**config.mk**
```make
export PLATFORM = ihp-sg13g2
export DESIGN_NAME = gelato_ibuffer_flat
export DESIGN_NICKNAME = d
export VERILOG_FILES = /design/src/rtl/gelato_types.sv /design/src/rtl/gelato_idecode_ibuffer_if.sv /design/src/rtl/gelato_ibuffer_fifo.sv /design/src/rtl/gelato_ibuffer.sv /design/src/flat_wrapper.sv
export SDC_FILE = /design/constraint.sdc
export NUM_CORES = 2
export LEC_CHECK = 0
export ABC_AREA = 0
export ABC_CLOCK_PERIOD_IN_PS = 9800
export BUFFER_PORTS_ARGS = -buffer_cell sg13g2_buf_2
export CORE_ASPECT_RATIO = 1.4
export CORE_UTILIZATION = 66
export DETAILED_ROUTE_END_ITERATION = 8
export PLACE_DENSITY = 0.88
export RECOVER_POWER = 100
export SKIP_CTS_REPAIR_TIMING = 1
export SLEW_MARGIN = 30
export SYNTH_ARGS = -nofsm -noshare
export SYNTH_HDL_FRONTEND = slang
export SYNTH_SLANG_ARGS = --single-unit
```
**constraint.sdc**
```tcl
create_clock -name clk -period 9.8 [get_ports clk]
set_clock_uncertainty 0.05 [all_clocks]
set_input_delay 2.45 -clock clk [delete_from_list [all_inputs] [get_ports clk]]
set_output_delay 2.45 -clock clk [all_outputs]
set_load 0.03 [all_outputs]
```
**src/rtl/gelato_types.sv**
```systemverilog
// ============================================================================
// Module      : gelato_types (package)
// Description : Shared GPU pipeline types: addresses, warp ids, thread masks,
//               instruction words and the instruction-buffer entry.
// Revision    : 1.0 - initial release
// ============================================================================
`default_nettype none

package gelato_types;

    localparam int c_addr_width   = 32;
    localparam int c_warp_width   = 3;
    localparam int c_thread_width = 32;
    localparam int c_inst_width   = 32;

    typedef logic [c_addr_width-1:0]   addr_t;
    typedef logic [c_warp_width-1:0]   warp_num_t;
    typedef logic [c_thread_width-1:0] thread_mask_t;
    typedef logic [c_inst_width-1:0]   inst_t;

    // Default number of entries in each per-warp instruction FIFO
    localparam int IBUF_DEPTH = 2;

    typedef struct packed {
        addr_t        pc;
        thread_mask_t thread_mask;
        inst_t        inst;
    } ibuf_entry_t;

endpackage

`default_nettype wire

```
**src/rtl/gelato_idecode_ibuffer_if.sv**
```systemverilog
// ============================================================================
// Module      : gelato_idecode_ibuffer_if
// Description : I-Decode to instruction-buffer write channel. No back-pressure
//               wire: the producer watches the per-warp full flags instead.
// Revision    : 1.0 - initial release
// ============================================================================
`default_nettype none

interface gelato_idecode_ibuffer_if;
    import gelato_types::*;

    logic         valid;
    addr_t        pc;
    warp_num_t    warp_num;
    thread_mask_t thread_mask;
    inst_t        inst;

    modport master (output valid, pc, warp_num, thread_mask, inst);
    modport slave  (input  valid, pc, warp_num, thread_mask, inst);

endinterface

`default_nettype wire

```
**src/rtl/gelato_ibuffer_fifo.sv**
```systemverilog
// ============================================================================
// Module      : gelato_ibuffer_fifo
// Description : Single-warp decoded-instruction FIFO. Push and pop may occur
//               together at full; flush clears pointers and count.
// Revision    : 1.0 - initial release
// ============================================================================
`default_nettype none

module gelato_ibuffer_fifo
    import gelato_types::*;
#(
    parameter int DEPTH = IBUF_DEPTH
) (
    input  logic        clk,
    input  logic        rst,
    input  logic        i_push,
    input  logic        i_pop,
    input  logic        i_flush,
    input  ibuf_entry_t i_wdata,
    output ibuf_entry_t o_rdata,
    output logic        o_full,
    output logic        o_empty
);

    localparam int c_ptr_w = $clog2(DEPTH);
    localparam int c_cnt_w = $clog2(DEPTH + 1);

    logic [c_ptr_w-1:0] r_rptr;
    logic [c_ptr_w-1:0] r_wptr;
    logic [c_cnt_w-1:0] r_count;
    ibuf_entry_t        r_mem [DEPTH];

    // Pointer and occupancy bookkeeping; flush wins over any same-cycle push/pop
    always_ff @(posedge clk or posedge rst) begin
        if (rst) begin
            r_rptr  <= '0;
            r_wptr  <= '0;
            r_count <= '0;
        end else if (i_flush) begin
            r_rptr  <= '0;
            r_wptr  <= '0;
            r_count <= '0;
        end else begin
            if (i_push) r_wptr <= r_wptr + c_ptr_w'(1);
            if (i_pop)  r_rptr <= r_rptr + c_ptr_w'(1);
            if (i_push && !i_pop)
                r_count <= r_count + c_cnt_w'(1);
            else if (!i_push && i_pop)
                r_count <= r_count - c_cnt_w'(1);
        end
    end

    // Entry storage; contents need no reset because the count gates visibility
    always_ff @(posedge clk) begin
        if (i_push && !i_flush) r_mem[r_wptr] <= i_wdata;
    end

    assign o_rdata = r_mem[r_rptr];
    assign o_full  = (r_count == c_cnt_w'(DEPTH));
    assign o_empty = (r_count == '0);

endmodule

`default_nettype wire

```
**src/rtl/gelato_ibuffer.sv**
```systemverilog
// ============================================================================
// Module      : gelato_ibuffer
// Description : Per-warp decoded-instruction buffer with round-robin issue
//               arbiter and offer lock. Optional sticky overflow detection is
//               enabled by defining GELATO_IBUFFER_OVERFLOW_CHECK_EN.
// Revision    : 1.0 - initial release
// ============================================================================
`default_nettype none

module gelato_ibuffer
    import gelato_types::*;
#(
    parameter int NUM_WARPS = 8,
    parameter int DEPTH     = IBUF_DEPTH
) (
    input  logic                           clk,
    input  logic                           rst,
    gelato_idecode_ibuffer_if.slave        idecode,
    output logic [NUM_WARPS-1:0]           ibuf_full,
    output logic [NUM_WARPS-1:0]           ibuf_empty,
    input  logic [NUM_WARPS-1:0]           warp_stall,
    input  logic                           flush_valid,
    input  warp_num_t                      flush_warp,
    output logic                           out_valid,
    input  logic                           out_ready,
    output addr_t                          out_pc,
    output warp_num_t                      out_warp_num,
    output thread_mask_t                   out_thread_mask,
    output inst_t                          out_inst,
    output logic                           overflow_err
);

    warp_num_t            r_rr_ptr;
    warp_num_t            r_lock_warp;
    logic                 r_lock_vld;

    ibuf_entry_t          w_head [NUM_WARPS];
    ibuf_entry_t          w_wdata;
    logic [NUM_WARPS-1:0] w_push;
    logic [NUM_WARPS-1:0] w_pop;
    logic [NUM_WARPS-1:0] w_flush;
    logic [NUM_WARPS-1:0] w_elig;
    warp_num_t            w_rr_sel;
    warp_num_t            w_cand;
    warp_num_t            w_sel;
    logic                 w_found;
    logic                 w_lock_flushed;
    logic                 w_hs;

    assign w_wdata = '{pc: idecode.pc, thread_mask: idecode.thread_mask, inst: idecode.inst};

    generate
        for (genvar gi = 0; gi < NUM_WARPS; gi++) begin : g_warp
            assign w_flush[gi] = flush_valid && (flush_warp == warp_num_t'(gi));
            assign w_pop[gi]   = w_hs && (w_sel == warp_num_t'(gi));
            // A full FIFO still takes the write when its head leaves this cycle
            assign w_push[gi]  = idecode.valid && (idecode.warp_num == warp_num_t'(gi))
                                 && !w_flush[gi] && (!ibuf_full[gi] || w_pop[gi]);
            assign w_elig[gi]  = !ibuf_empty[gi] && !warp_stall[gi] && !w_flush[gi];

            gelato_ibuffer_fifo #(
                .DEPTH (DEPTH)
            ) u_fifo (
                .clk     (clk),
                .rst     (rst),
                .i_push  (w_push[gi]),
                .i_pop   (w_pop[gi]),
                .i_flush (w_flush[gi]),
                .i_wdata (w_wdata),
                .o_rdata (w_head[gi]),
                .o_full  (ibuf_full[gi]),
                .o_empty (ibuf_empty[gi])
            );
        end
    endgenerate

    // Round-robin search for the first eligible warp at or after r_rr_ptr
    always_comb begin
        w_found  = 1'b0;
        w_rr_sel = r_rr_ptr;
        w_cand   = r_rr_ptr;
        for (int i = 0; i < NUM_WARPS; i++) begin
            w_cand = r_rr_ptr + warp_num_t'(i);
            if (!w_found && w_elig[w_cand]) begin
                w_found  = 1'b1;
                w_rr_sel = w_cand;
            end
        end
    end

    // A locked offer ignores stall; only flushing that warp withdraws it
    assign w_sel          = r_lock_vld ? r_lock_warp : w_rr_sel;
    assign w_lock_flushed = r_lock_vld && w_flush[r_lock_warp];
    assign out_valid      = r_lock_vld ? !w_lock_flushed : w_found;
    assign w_hs           = out_valid && out_ready;

    assign out_pc          = w_head[w_sel].pc;
    assign out_thread_mask = w_head[w_sel].thread_mask;
    assign out_inst        = w_head[w_sel].inst;
    assign out_warp_num    = w_sel;

    // Arbiter pointer advance and offer lock hold/release
    always_ff @(posedge clk or posedge rst) begin
        if (rst) begin
            r_rr_ptr    <= '0;
            r_lock_vld  <= 1'b0;
            r_lock_warp <= '0;
        end else begin
            if (w_hs) r_rr_ptr <= w_sel + warp_num_t'(1);
            if (w_hs || w_lock_flushed) begin
                r_lock_vld <= 1'b0;
            end else if (out_valid && !out_ready) begin
                r_lock_vld  <= 1'b1;
                r_lock_warp <= w_sel;
            end
        end
    end

`ifdef GELATO_IBUFFER_OVERFLOW_CHECK_EN
    logic w_drop;
    logic r_overflow_err;

    assign w_drop = idecode.valid && ibuf_full[idecode.warp_num]
                    && !w_pop[idecode.warp_num] && !w_flush[idecode.warp_num];

    // Sticky record of any write lost to a full FIFO
    always_ff @(posedge clk or posedge rst) begin
        if (rst)
            r_overflow_err <= 1'b0;
        else if (w_drop)
            r_overflow_err <= 1'b1;
    end

    assign overflow_err = r_overflow_err;

`ifndef SYNTHESIS
    a_no_dropped_write: assert property (@(posedge clk) disable iff (rst) !w_drop)
        else $error("gelato_ibuffer: write to full warp %0d dropped", idecode.warp_num);
`endif
`else
    assign overflow_err = 1'b0;
`endif

endmodule

`default_nettype wire

```
**src/flat_wrapper.sv**
```systemverilog
// flat-port wrapper written by rule: the top's interface ports become plain ports
module gelato_ibuffer_flat import gelato_types::*;
#(
    parameter int NUM_WARPS = 8,
    parameter int DEPTH     = IBUF_DEPTH
)
  (clk, rst, ibuf_full, ibuf_empty, warp_stall, flush_valid, flush_warp, out_valid, out_ready, out_pc, out_warp_num, out_thread_mask, out_inst, overflow_err, idecode_valid, idecode_pc, idecode_warp_num, idecode_thread_mask, idecode_inst);
  gelato_idecode_ibuffer_if idecode_i ();
  input  logic clk;
  input  logic rst;
  output logic [NUM_WARPS-1:0] ibuf_full;
  output logic [NUM_WARPS-1:0] ibuf_empty;
  input  logic [NUM_WARPS-1:0] warp_stall;
  input  logic flush_valid;
  input  warp_num_t flush_warp;
  output logic out_valid;
  input  logic out_ready;
  output addr_t out_pc;
  output warp_num_t out_warp_num;
  output thread_mask_t out_thread_mask;
  output inst_t out_inst;
  output logic overflow_err;
  input wire logic [$bits(idecode_i.valid)-1:0] idecode_valid;
  input wire logic [$bits(idecode_i.pc)-1:0] idecode_pc;
  input wire logic [$bits(idecode_i.warp_num)-1:0] idecode_warp_num;
  input wire logic [$bits(idecode_i.thread_mask)-1:0] idecode_thread_mask;
  input wire logic [$bits(idecode_i.inst)-1:0] idecode_inst;
  assign idecode_i.valid = idecode_valid;
  assign idecode_i.pc = idecode_pc;
  assign idecode_i.warp_num = idecode_warp_num;
  assign idecode_i.thread_mask = idecode_thread_mask;
  assign idecode_i.inst = idecode_inst;
  gelato_ibuffer #(.NUM_WARPS(NUM_WARPS), .DEPTH(DEPTH)) u_core (.clk(clk), .rst(rst), .idecode(idecode_i), .ibuf_full(ibuf_full), .ibuf_empty(ibuf_empty), .warp_stall(warp_stall), .flush_valid(flush_valid), .flush_warp(flush_warp), .out_valid(out_valid), .out_ready(out_ready), .out_pc(out_pc), .out_warp_num(out_warp_num), .out_thread_mask(out_thread_mask), .out_inst(out_inst), .overflow_err(overflow_err));
endmodule
```
**ihp-sg13g2_excerpts/config.mk**
```make
# From ihp-sg13g2/config.mk (excerpt)
# A value set with ?= is a default, which the design's own settings replace.
export DONT_USE_CELLS += \
sg13g2_lgcp_1 \
sg13g2_sighold \
sg13g2_slgcp_1 \
sg13g2_dfrbp_2
export IO_PLACER_V ?= Metal2
export IO_PLACER_H ?= Metal3
export MIN_ROUTING_LAYER    ?= Metal2
export MAX_ROUTING_LAYER    ?= Metal5
```
**ihp-sg13g2_excerpts/tech.lef**
```lef
# From ihp-sg13g2/lef/sg13g2_tech.lef (excerpt)
LAYER Metal1
  TYPE ROUTING ;
  DIRECTION HORIZONTAL ;
  PITCH 0.42 ;
  WIDTH 0.16 ;
END Metal1
LAYER Metal2
  TYPE ROUTING ;
  DIRECTION VERTICAL ;
  PITCH 0.48 ;
  WIDTH 0.20 ;
END Metal2
LAYER Metal3
  TYPE ROUTING ;
  DIRECTION HORIZONTAL ;
  PITCH 0.42 ;
  WIDTH 0.20 ;
END Metal3
LAYER Metal4
  TYPE ROUTING ;
  DIRECTION VERTICAL ;
  PITCH 0.48 ;
  WIDTH 0.20 ;
END Metal4
LAYER Metal5
  TYPE ROUTING ;
  DIRECTION HORIZONTAL ;
  PITCH 0.42 ;
  WIDTH 0.20 ;
END Metal5
# From ihp-sg13g2/lef/sg13g2_stdcell.lef (excerpt)
SITE CoreSite
  CLASS CORE ;
  SIZE 0.48 BY 3.78 ;
END CoreSite
```
**ihp-sg13g2_excerpts/setRC.tcl**
```tcl
# From ihp-sg13g2/setRC.tcl (excerpt)
# kohm/um and pF/um, for estimates until the routed wires are extracted.
set_layer_rc -layer Metal2 -resistance 2.53519E-03 -capacitance 1.69121E-04
set_layer_rc -layer Metal3 -resistance 1.54329E-03 -capacitance 1.82832E-04
set_layer_rc -layer Metal4 -resistance 6.31424E-04 -capacitance 1.66454E-04
set_layer_rc -layer Metal5 -resistance 6.84051E-04 -capacitance 8.57431E-05
set_wire_rc -signal -resistance 2.07259E-03 -capacitance 1.73072E-04
set_wire_rc -clock -resistance 2.48603E-03 -capacitance 1.44812E-04
```
**ihp-sg13g2_excerpts/cells.lib**
```liberty
/* Parts of the Liberty data used for synthesis and timing (excerpt, values as in the source). It
   holds, for a selection of cell families, the type with the most total area after synthesis. It
   also covers part of the worst setup path after synthesis. Delay tables are given for some arcs of
   that path, cut to the rows and columns near its slews and loads. Of an arc's conditions, only
   those that set its delay on the path are kept. Further tables are examples, with their first few
   index points only. Everything else is left out. */
/* ihp-sg13g2/lib/sg13g2_stdcell_typ_1p20V_25C.lib */
library (sg13g2_stdcell_typ_1p20V_25C) {
  delay_model : table_lookup;
  capacitive_load_unit (1,pf);
  leakage_power_unit : "1pW";
  time_unit : "1ns";
  voltage_unit : "1V";
  nom_temperature : 25;
  nom_voltage : 1.2;
  operating_conditions (sg13g2_stdcell_typ_1p20V_25C) {
    process : 1;
    temperature : 25;
    voltage : 1.2;
  }
  lu_table_template (TIMING_DELAY_7x7ds1) {
    variable_1 : input_net_transition;
    variable_2 : total_output_net_capacitance;
  }
  power_lut_template (passive_POWER_7x1ds1) {
    variable_1 : input_transition_time;
  }
  cell (sg13g2_a21oi_1) {
    area : 9.072;
    cell_leakage_power : 114.477;
    pin (Y) {
      direction : "output";
      function : "!((A1*A2)+B1)";
    }
    pin (A1) {
      direction : "input";
      capacitance : 0.00301392;
      rise_capacitance : 0.00298592;
      fall_capacitance : 0.00304192;
    }
    pin (A2) {
      direction : "input";
      capacitance : 0.00304949;
      rise_capacitance : 0.00309582;
      fall_capacitance : 0.00300316;
    }
    pin (B1) {
      direction : "input";
      capacitance : 0.00287829;
      rise_capacitance : 0.0029488;
      fall_capacitance : 0.00280779;
    }
  }
  cell (sg13g2_a221oi_1) {
    area : 14.5152;
    pin (Y) {
      direction : "output";
      function : "!((A1*A2)+(B1*B2)+C1)";
      timing () {
        related_pin : "B1";
        timing_sense : negative_unate;
        timing_type : combinational;
        when : "(A1 * !A2 * B2 * !C1)";
        cell_fall (TIMING_DELAY_7x7ds1) {
          index_1 ("0.0186, 0.0966");
          index_2 ("0.001, 0.0234");
          values ( \
            "0.0456987, 0.140543", \
            "0.0772352, 0.182867" \
          );
        }
      }
    }
    pin (A1) {
      direction : "input";
      capacitance : 0.00296655;
      rise_capacitance : 0.00294125;
      fall_capacitance : 0.00299185;
    }
    pin (A2) {
      direction : "input";
      capacitance : 0.00300247;
      rise_capacitance : 0.00305076;
      fall_capacitance : 0.00295419;
    }
    pin (B1) {
      direction : "input";
      capacitance : 0.00292453;
      rise_capacitance : 0.00291621;
      fall_capacitance : 0.00293285;
    }
    pin (B2) {
      direction : "input";
      capacitance : 0.00302059;
      rise_capacitance : 0.00308525;
      fall_capacitance : 0.00295594;
    }
    pin (C1) {
      direction : "input";
      capacitance : 0.0028559;
      rise_capacitance : 0.00293337;
      fall_capacitance : 0.00277843;
    }
  }
  cell (sg13g2_and2_1) {
    area : 9.072;
    pin (X) {
      direction : "output";
      function : "(A*B)";
      timing () {
        related_pin : "B";
        timing_sense : positive_unate;
        timing_type : combinational;
        cell_rise (TIMING_DELAY_7x7ds1) {
          index_1 ("0.0186, 0.0966, 0.174, 0.3294");
          index_2 ("0.001, 0.0234");
          values ( \
            "0.0708644, 0.139707", \
            "0.101782, 0.171414", \
            "0.12286, 0.19369", \
            "0.153264, 0.226618" \
          );
        }
      }
    }
    pin (A) {
      direction : "input";
      capacitance : 0.00254256;
      rise_capacitance : 0.00254437;
      fall_capacitance : 0.00254074;
    }
    pin (B) {
      direction : "input";
      capacitance : 0.00253612;
      rise_capacitance : 0.0025895;
      fall_capacitance : 0.00248274;
    }
  }
  cell (sg13g2_buf_1) {
    area : 7.2576;
    cell_leakage_power : 110.317;
    pin (X) {
      direction : "output";
      function : "A";
    }
    pin (A) {
      direction : "input";
      capacitance : 0.00226339;
      rise_capacitance : 0.00229273;
      fall_capacitance : 0.00223405;
    }
  }
  cell (sg13g2_buf_4) {
    area : 14.5152;
    pin (X) {
      direction : "output";
      function : "A";
      timing () {
        related_pin : "A";
        timing_sense : positive_unate;
        timing_type : combinational;
        cell_rise (TIMING_DELAY_7x7ds1) {
          index_1 ("0.0186, 0.0966");
          index_2 ("0.001, 0.0936, 0.156");
          values ( \
            "0.0708627, 0.146472, 0.190494", \
            "0.112562, 0.189354, 0.233147" \
          );
        }
      }
    }
    pin (A) {
      direction : "input";
      capacitance : 0.00370215;
      rise_capacitance : 0.0038592;
      fall_capacitance : 0.00354511;
    }
  }
  cell (sg13g2_dfrbpq_1) {
    area : 48.9888;
    cell_leakage_power : 510.516;
    pin (Q) {
      direction : "output";
      function : "IQ";
    }
    pin (CLK) {
      direction : "input";
      capacitance : 0.00276968;
      rise_capacitance : 0.00296935;
      fall_capacitance : 0.00253673;
      internal_power () {
        rise_power (passive_POWER_7x1ds1) {
          index_1 ("0.0186, 0.0966, 0.174");
          values ( \
            "0.0110468, 0.0106605, 0.0106869" \
          );
        }
      }
    }
    pin (D) {
      direction : "input";
      capacitance : 0.00141962;
      rise_capacitance : 0.00140953;
      fall_capacitance : 0.00142972;
    }
    pin (RESET_B) {
      direction : "input";
      capacitance : 0.00508666;
      rise_capacitance : 0.00509659;
      fall_capacitance : 0.00507838;
    }
    ff (IQ,IQN) {
      clear : "RESET_B'";
      clocked_on : "CLK";
      next_state : "D";
    }
  }
  cell (sg13g2_mux2_1) {
    area : 18.144;
    cell_leakage_power : 246.339;
    pin (X) {
      direction : "output";
      function : "(!S*A0)+(S*A1)";
      timing () {
        related_pin : "A0";
        timing_sense : positive_unate;
        timing_type : combinational;
        cell_fall (TIMING_DELAY_7x7ds1) {
          index_1 ("0.0186, 0.0966");
          index_2 ("0.001, 0.0234");
          values ( \
            "0.0971854, 0.171616", \
            "0.128783, 0.204304" \
          );
        }
      }
    }
    pin (A0) {
      direction : "input";
      capacitance : 0.00278055;
      rise_capacitance : 0.00282301;
      fall_capacitance : 0.00273808;
    }
    pin (A1) {
      direction : "input";
      capacitance : 0.00288461;
      rise_capacitance : 0.0029269;
      fall_capacitance : 0.00284232;
    }
    pin (S) {
      direction : "input";
      capacitance : 0.00505031;
      rise_capacitance : 0.00509659;
      fall_capacitance : 0.00500403;
    }
  }
  cell (sg13g2_nor2b_1) {
    area : 9.072;
    cell_leakage_power : 130.258;
    pin (Y) {
      direction : "output";
      function : "!(A+!B_N)";
    }
    pin (A) {
      direction : "input";
      capacitance : 0.00292348;
      rise_capacitance : 0.00299738;
      fall_capacitance : 0.00284958;
    }
    pin (B_N) {
      direction : "input";
      capacitance : 0.00226593;
      rise_capacitance : 0.00229613;
      fall_capacitance : 0.00223574;
    }
  }
  cell (sg13g2_nor4_2) {
    area : 21.7728;
    pin (Y) {
      direction : "output";
      function : "!(A+B+C+D)";
      timing () {
        related_pin : "B";
        timing_sense : negative_unate;
        timing_type : combinational;
        cell_rise (TIMING_DELAY_7x7ds1) {
          index_1 ("0.0186, 0.0966, 0.174");
          index_2 ("0.001, 0.0468");
          values ( \
            "0.106402, 0.381209", \
            "0.131772, 0.407908", \
            "0.148284, 0.429142" \
          );
        }
      }
    }
    pin (A) {
      direction : "input";
      capacitance : 0.00575888;
      rise_capacitance : 0.00569235;
      fall_capacitance : 0.0058254;
    }
    pin (B) {
      direction : "input";
      capacitance : 0.00571716;
      rise_capacitance : 0.00569981;
      fall_capacitance : 0.0057345;
    }
    pin (C) {
      direction : "input";
      capacitance : 0.00567206;
      rise_capacitance : 0.00570015;
      fall_capacitance : 0.00564397;
    }
    pin (D) {
      direction : "input";
      capacitance : 0.00553397;
      rise_capacitance : 0.00571868;
      fall_capacitance : 0.00534926;
    }
  }
  cell (sg13g2_o21ai_1) {
    area : 9.072;
    pin (Y) {
      direction : "output";
      function : "!((A1+A2)*B1)";
      timing () {
        related_pin : "A2";
        timing_sense : negative_unate;
        timing_type : combinational;
        cell_rise (TIMING_DELAY_7x7ds1) {
          index_1 ("0.0186, 0.0966");
          index_2 ("0.001, 0.0234, 0.039");
          values ( \
            "0.0584838, 0.216364, 0.323736", \
            "0.0878974, 0.251992, 0.359716" \
          );
        }
      }
    }
    pin (A1) {
      direction : "input";
      capacitance : 0.00337155;
      rise_capacitance : 0.00346418;
      fall_capacitance : 0.00327892;
    }
    pin (A2) {
      direction : "input";
      capacitance : 0.0033406;
      rise_capacitance : 0.00352754;
      fall_capacitance : 0.00315366;
    }
    pin (B1) {
      direction : "input";
      capacitance : 0.00320963;
      rise_capacitance : 0.00329962;
      fall_capacitance : 0.00311964;
    }
  }
}
```
---- Use of the excerpt's cells after synthesis ----
cells by type
  library cell                   number  area of all instances (um^2)
  dfrbpq_1                       1575    77157.4
  mux2_1                         1927    34963.5
  a21oi_1                        378     3429.2
  buf_1                          419     3040.9
  nor2b_1                        306     2776.0
  o21ai_1                        169     1533.2
  buf_4                          86      1248.3
  a221oi_1                       36      522.5
  and2_1                         15      136.1
  nor4_2                         5       108.9
  types not in the excerpt (31)  876     15193.5
  all cells                      5792    140109.5

---- Slew, load and delay along the worst setup path after synthesis ----
No wires, ideal clock.
launch
  path type ............................... in2out
  arrival at the input port ............... 2.4500 ns
arcs
  library cell  pins      transitions   slew at the input (ns)  fanout  load capacitance (pF)  arc delay (ns)  output arrival (ns)
  buf_4         A -> X    rise -> rise  0.0000                  4       0.0162                 0.0733          2.5233
  and2_1        B -> X    rise -> rise  0.0328                  1       0.0039                 0.0853          2.6086
  buf_4         A -> X    rise -> rise  0.0301                  9       0.0272                 0.0984          2.7070
  buf_4         A -> X    rise -> rise  0.0444                  10      0.0281                 0.1069          2.8139
  a221oi_1      B1 -> Y   rise -> fall  0.0458                  1       0.0027                 0.0642          2.8782
  mux4_1        A1 -> X   fall -> fall  0.0695                  3       0.0079                 0.2062          3.0844
  mux2_1        A0 -> X   fall -> fall  0.0535                  1       0.0057                 0.1272          3.2115
  nor4_2        B -> Y    fall -> rise  0.0437                  5       0.0150                 0.1985          3.4100
  and2_1        B -> X    rise -> rise  0.1942                  1       0.0027                 0.1321          3.5422
  buf_2         A -> X    rise -> rise  0.0296                  3       0.0090                 0.0736          3.6158
  a221oi_1      A2 -> Y   rise -> fall  0.0309                  1       0.0022                 0.0659          3.6816
  nand2b_1      A_N -> Y  fall -> fall  0.1046                  1       0.0084                 0.1290          3.8106
  buf_8         A -> X    fall -> fall  0.0705                  9       0.0420                 0.1024          3.9130
  inv_8         A -> Y    fall -> rise  0.0327                  4       0.0207                 0.0266          3.9395
  buf_8         A -> X    rise -> rise  0.0208                  9       0.0229                 0.0655          4.0051
  buf_2         A -> X    rise -> rise  0.0250                  9       0.0458                 0.1278          4.1329
  buf_2         A -> X    rise -> rise  0.1022                  10      0.1069                 0.2506          4.3835
  mux4_1        S0 -> X   rise -> fall  0.2256                  1       0.0032                 0.2798          4.6633
  o21ai_1       A2 -> Y   fall -> rise  0.0421                  1       0.0300                 0.2726          4.9359
end of the path
  arrival ................................. 4.9359 ns
  required time ........................... 7.3000 ns
  slack ................................... 2.3641 ns

==> metrics.cfg <==
[setup_path]
setup.worst_path.class = primary input to primary output
worst_path_most_repeated_cell = sg13g2_buf_1
cp.buffers_inverters = 9
critical_path_peak_fanout = 8
crit_path_end_kind = primary output
slowest_delay_ps = 450
worstPathArrival_ps = 6750
startpoint_type = primary input
timing.critical_path.slowest_stage_cell = sg13g2_inv_1
crit_path_cell_trace = buf_1 > nor2b_1 > buf_1 > buf_1 > buf_1 > a221oi_1 > nand4_1 > nand4_1 > nor2_1 > nand3_1 > a21oi_1 > or4_1 > nand3_1 > inv_1 > buf_8 > buf_1 > buf_2 > mux4_1 > nor2_1 > a21oi_1 > buf_1
worst_ep_required_time_ps = 7300
cpLargestDelayFamily = buffers and inverters

[floorplan]
floorplan.initialDensity_pct = 66.67
tap_cells = 0
placementRows = 143
core_area_sq_um = 210200
pin_count = 232
fp.dieArea_sq_um = 246200
die_w_um = 424.4
die_height_um = 580.2

[sta]
number_of_endpoints_with_negative_hold_slack_in_the_final_report = 0
post-route-period-util_pct = 94.38
slew_headroom_pct = 56.63
totalNegativeSetupSlack_ps = 0
number_of_pins_with_negative_max_slew_slack_in_the_final_report = 0
final-setup-viol-count = 0
layout_min_cycle_time_ps = 9250
clock.fmax_ghz = 0.1081
worstMarginPinSlew_ps = 1087
max_fanout_violation_count = 1
rsz0062_at_grt = no

[yosys]
synth_top_cells_by_area = sg13g2_dfrbpq_1 (55%), sg13g2_mux2_1 (25%), sg13g2_mux4_1 (5.4%)
synth_cell_type_count = 41
ys_seq_elements = 1575
yosys_most_used_dff = sg13g2_dfrbpq_1
ys_warn_count = 1
netlist_area_sq_um = 140100
netlist.area_leader.share_pct = 55.07
netlist_instances = 5792
synth_sequential_area_ratio_pct = 55.07
synth_top_cell_by_area = sg13g2_dfrbpq_1
syn_avg_cell_area_sq_um = 24.19

[detailed_routing]
ant_nets = 0
dr_wl_cell_um = 35.09
route.metal3.wl_um = 108300
dr_wl_metal4_um = 13550
drt_pass1_iterations = 5
metal2_length_um = 155000
num_vias = 50214
avgViaCountPerCell = 6.363
drtIter0Drc = 3255
postRouteWirelength_um = 276900
route.detailed.drc = 0
uppermost_routed_layer = Metal5

[placement]
placement.io_buffers = 230
inst_count_dp = 7639
place_congestion = 0.5111
place_hpwl_um = 203300

[run_status]
outcome = complete, but fails checks
failed_checks = max-fanout violations

[final_layout]
fraction_of_layout_instances_using_a_drive_strength_above_1_pct = 4.916
mostFrequentLayoutCells = sg13g2_mux2_1 (1927), sg13g2_dfrbpq_1 (1575), sg13g2_tiehi (1536)
finalNetCount = 8003
reg_area_sq_um = 77160
layout.cells.most_common = sg13g2_mux2_1
layout.filler_cells = 7494
area_growth_syn_to_layout_pct = 16.00
ant_cells = 0
multiInputGateArea_sq_um = 55180
post_layout_nonfiller_instances = 7892

[grt]
grt_pass1_vias = 51678
number_of_antenna_violations_at_the_first_check_in_global_routing = 0
globalRouteTotalUtil_pct = 14.17
grt_max_degree = 17
grt_pass1_wl_um = 410900
total_global_routing_overflow = 0

[power]
power.ir.vdd_worst_mv = 4.624
power_density_nw_per_um2 = 186.0
p_total_w = 0.03022
total_leakage_power_nw = 4278

[clock_tree]
cts.reportedPaths.clkPinSlew_ps = 20
cts-root-buf = sg13g2_buf_16
numClockSinks = 1575
tritoncts_clock_tree = done
ctsLongestPathBuffers = 4
clock_tree.htree_level_count = 5
clkLatencyLatePin_ps = 440
cts-buffers-inserted = 246

[hold_path]
hp-class = flop to flop

[flow_run]
timing.max_cap.violations = 0

cell families (layout without fill, tap and decap cells):
family,after synthesis,after routing,share of synthesized area (%)
muxes,2125,2125,30.34
DFF,1575,1575,55.07
and+or+nand+nor,757,757,4.813
xor gates and xnor gates,24,24,0.2486
AOI/OAI and AO/OA,596,596,4.025
buffers and inverters,713,1278,5.495
other,2,1537,0.01036
worst reg2reg max path, delay by kind of cell, from the launching register on:
kind,cells,stage delay [ps]
AOI/OAI and AO/OA,4,640
buffers and inverters,10,2860
DFF,1,250
muxes,1,220
and+or+nand+nor,7,2020
report_power, final:
group          total, W  switching [W]  internal (W)
combinational    0.0109        0.00545       0.00545
clock           0.00566        0.00193       0.00372
sequential       0.0137        0.00106        0.0126
total            0.0302        0.00845        0.0218
Yosys cell counts (2+ instances only):
cell / n
sg13g2_a21o_1: 5
sg13g2_a21oi_1: 378
sg13g2_a221oi_1: 36
sg13g2_a22oi_1: 7
sg13g2_and2_1: 15
sg13g2_and3_1: 6
sg13g2_and4_1: 3
sg13g2_buf_1: 419
sg13g2_buf_16: 12
sg13g2_buf_2: 78
sg13g2_buf_4: 86
sg13g2_buf_8: 82
sg13g2_dfrbpq_1: 1575
sg13g2_inv_1: 33
sg13g2_inv_8: 2
sg13g2_mux2_1: 1927
sg13g2_mux4_1: 198
sg13g2_nand2_1: 91
sg13g2_nand2b_1: 104
sg13g2_nand3_1: 20
sg13g2_nand3b_1: 6
sg13g2_nand4_1: 13
sg13g2_nor2_1: 121
sg13g2_nor2_2: 2
sg13g2_nor2b_1: 306
sg13g2_nor2b_2: 4
sg13g2_nor3_1: 26
sg13g2_nor3_2: 3
sg13g2_nor4_1: 8
sg13g2_nor4_2: 5
sg13g2_o21ai_1: 169
sg13g2_or2_1: 11
sg13g2_or3_1: 5
sg13g2_or4_1: 7
sg13g2_xnor2_1: 17
sg13g2_xor2_1: 7
per-layer routing:
metal | vias up | track usage [%]
Metal5 | - | 0
Metal4 | 18 | 0.8186
Metal3 | 1701 | 20.06
Metal2 | 23763 | 37.35
Metal1 | 24732 | -
path summary, 6_finish.rpt:
| check | slack, ps | to | start | cells after the start |
|---|---|---|---|---|
| worst min-delay path | 260 | u_core.r_rr_ptr[2] | u_core.r_rr_ptr[2] | 2 |
| worst max register to register | 3640 | u_core.g_warp[2].u_fifo.r_mem[1][16] | u_core.r_rr_ptr[0] | 22 |
| worst min register to register | 260 | u_core.r_rr_ptr[2] | u_core.r_rr_ptr[2] | 2 |
| max in group asynchronous | 6820 | u_core.g_warp[3].u_fifo.r_wptr | rst | 4 |
| worst max-delay path | 550 | out_pc[14] | flush_valid | 21 |
| min in group asynchronous | 2270 | u_core.g_warp[7].u_fifo.r_count[0] | rst | 2 |
flip-flops by register name, indices dropped and copies added (netlist names):
register,count
u_core.g_warp.u_fifo.r_count,16
u_core.r_rr_ptr,3
u_core.g_warp.u_fifo.r_rptr,8
u_core.r_lock_warp,3
u_core.g_warp.u_fifo.r_wptr,8
u_core.g_warp.u_fifo.r_mem,1536
u_core.r_lock_vld,1
through the flow:
step / hold WS (ps) / util [%] / instance area, sq um / worst slack (ps)
2_1_floorplan: 231.2 / - / 151300 / 2364
3_3_place_gp: 236.5 / 72.06 / 151400 / 1018
3_5_place_dp: 246.0 / 72.06 / 151400 / 805.5
4_1_cts: 253.3 / 77.48 / 162800 / 761.2
5_1_grt: 269.6 / 77.34 / 162500 / 235.9
6_report: 257.2 / 77.34 / 162500 / 550.5
final cells by class:
cell class | instances | share of cell area (%)
Clock buffer | 251 | 7.005
Clock inverter | 1 | 0.003349
Inverter | 36 | 0.1295
Multi-Input combinational cell | 3502 | 33.95
Sequential cell | 1575 | 47.47
Tie cell | 1537 | 6.863
Timing Repair Buffer | 990 | 4.576
(Power assumes the default switching activity.)
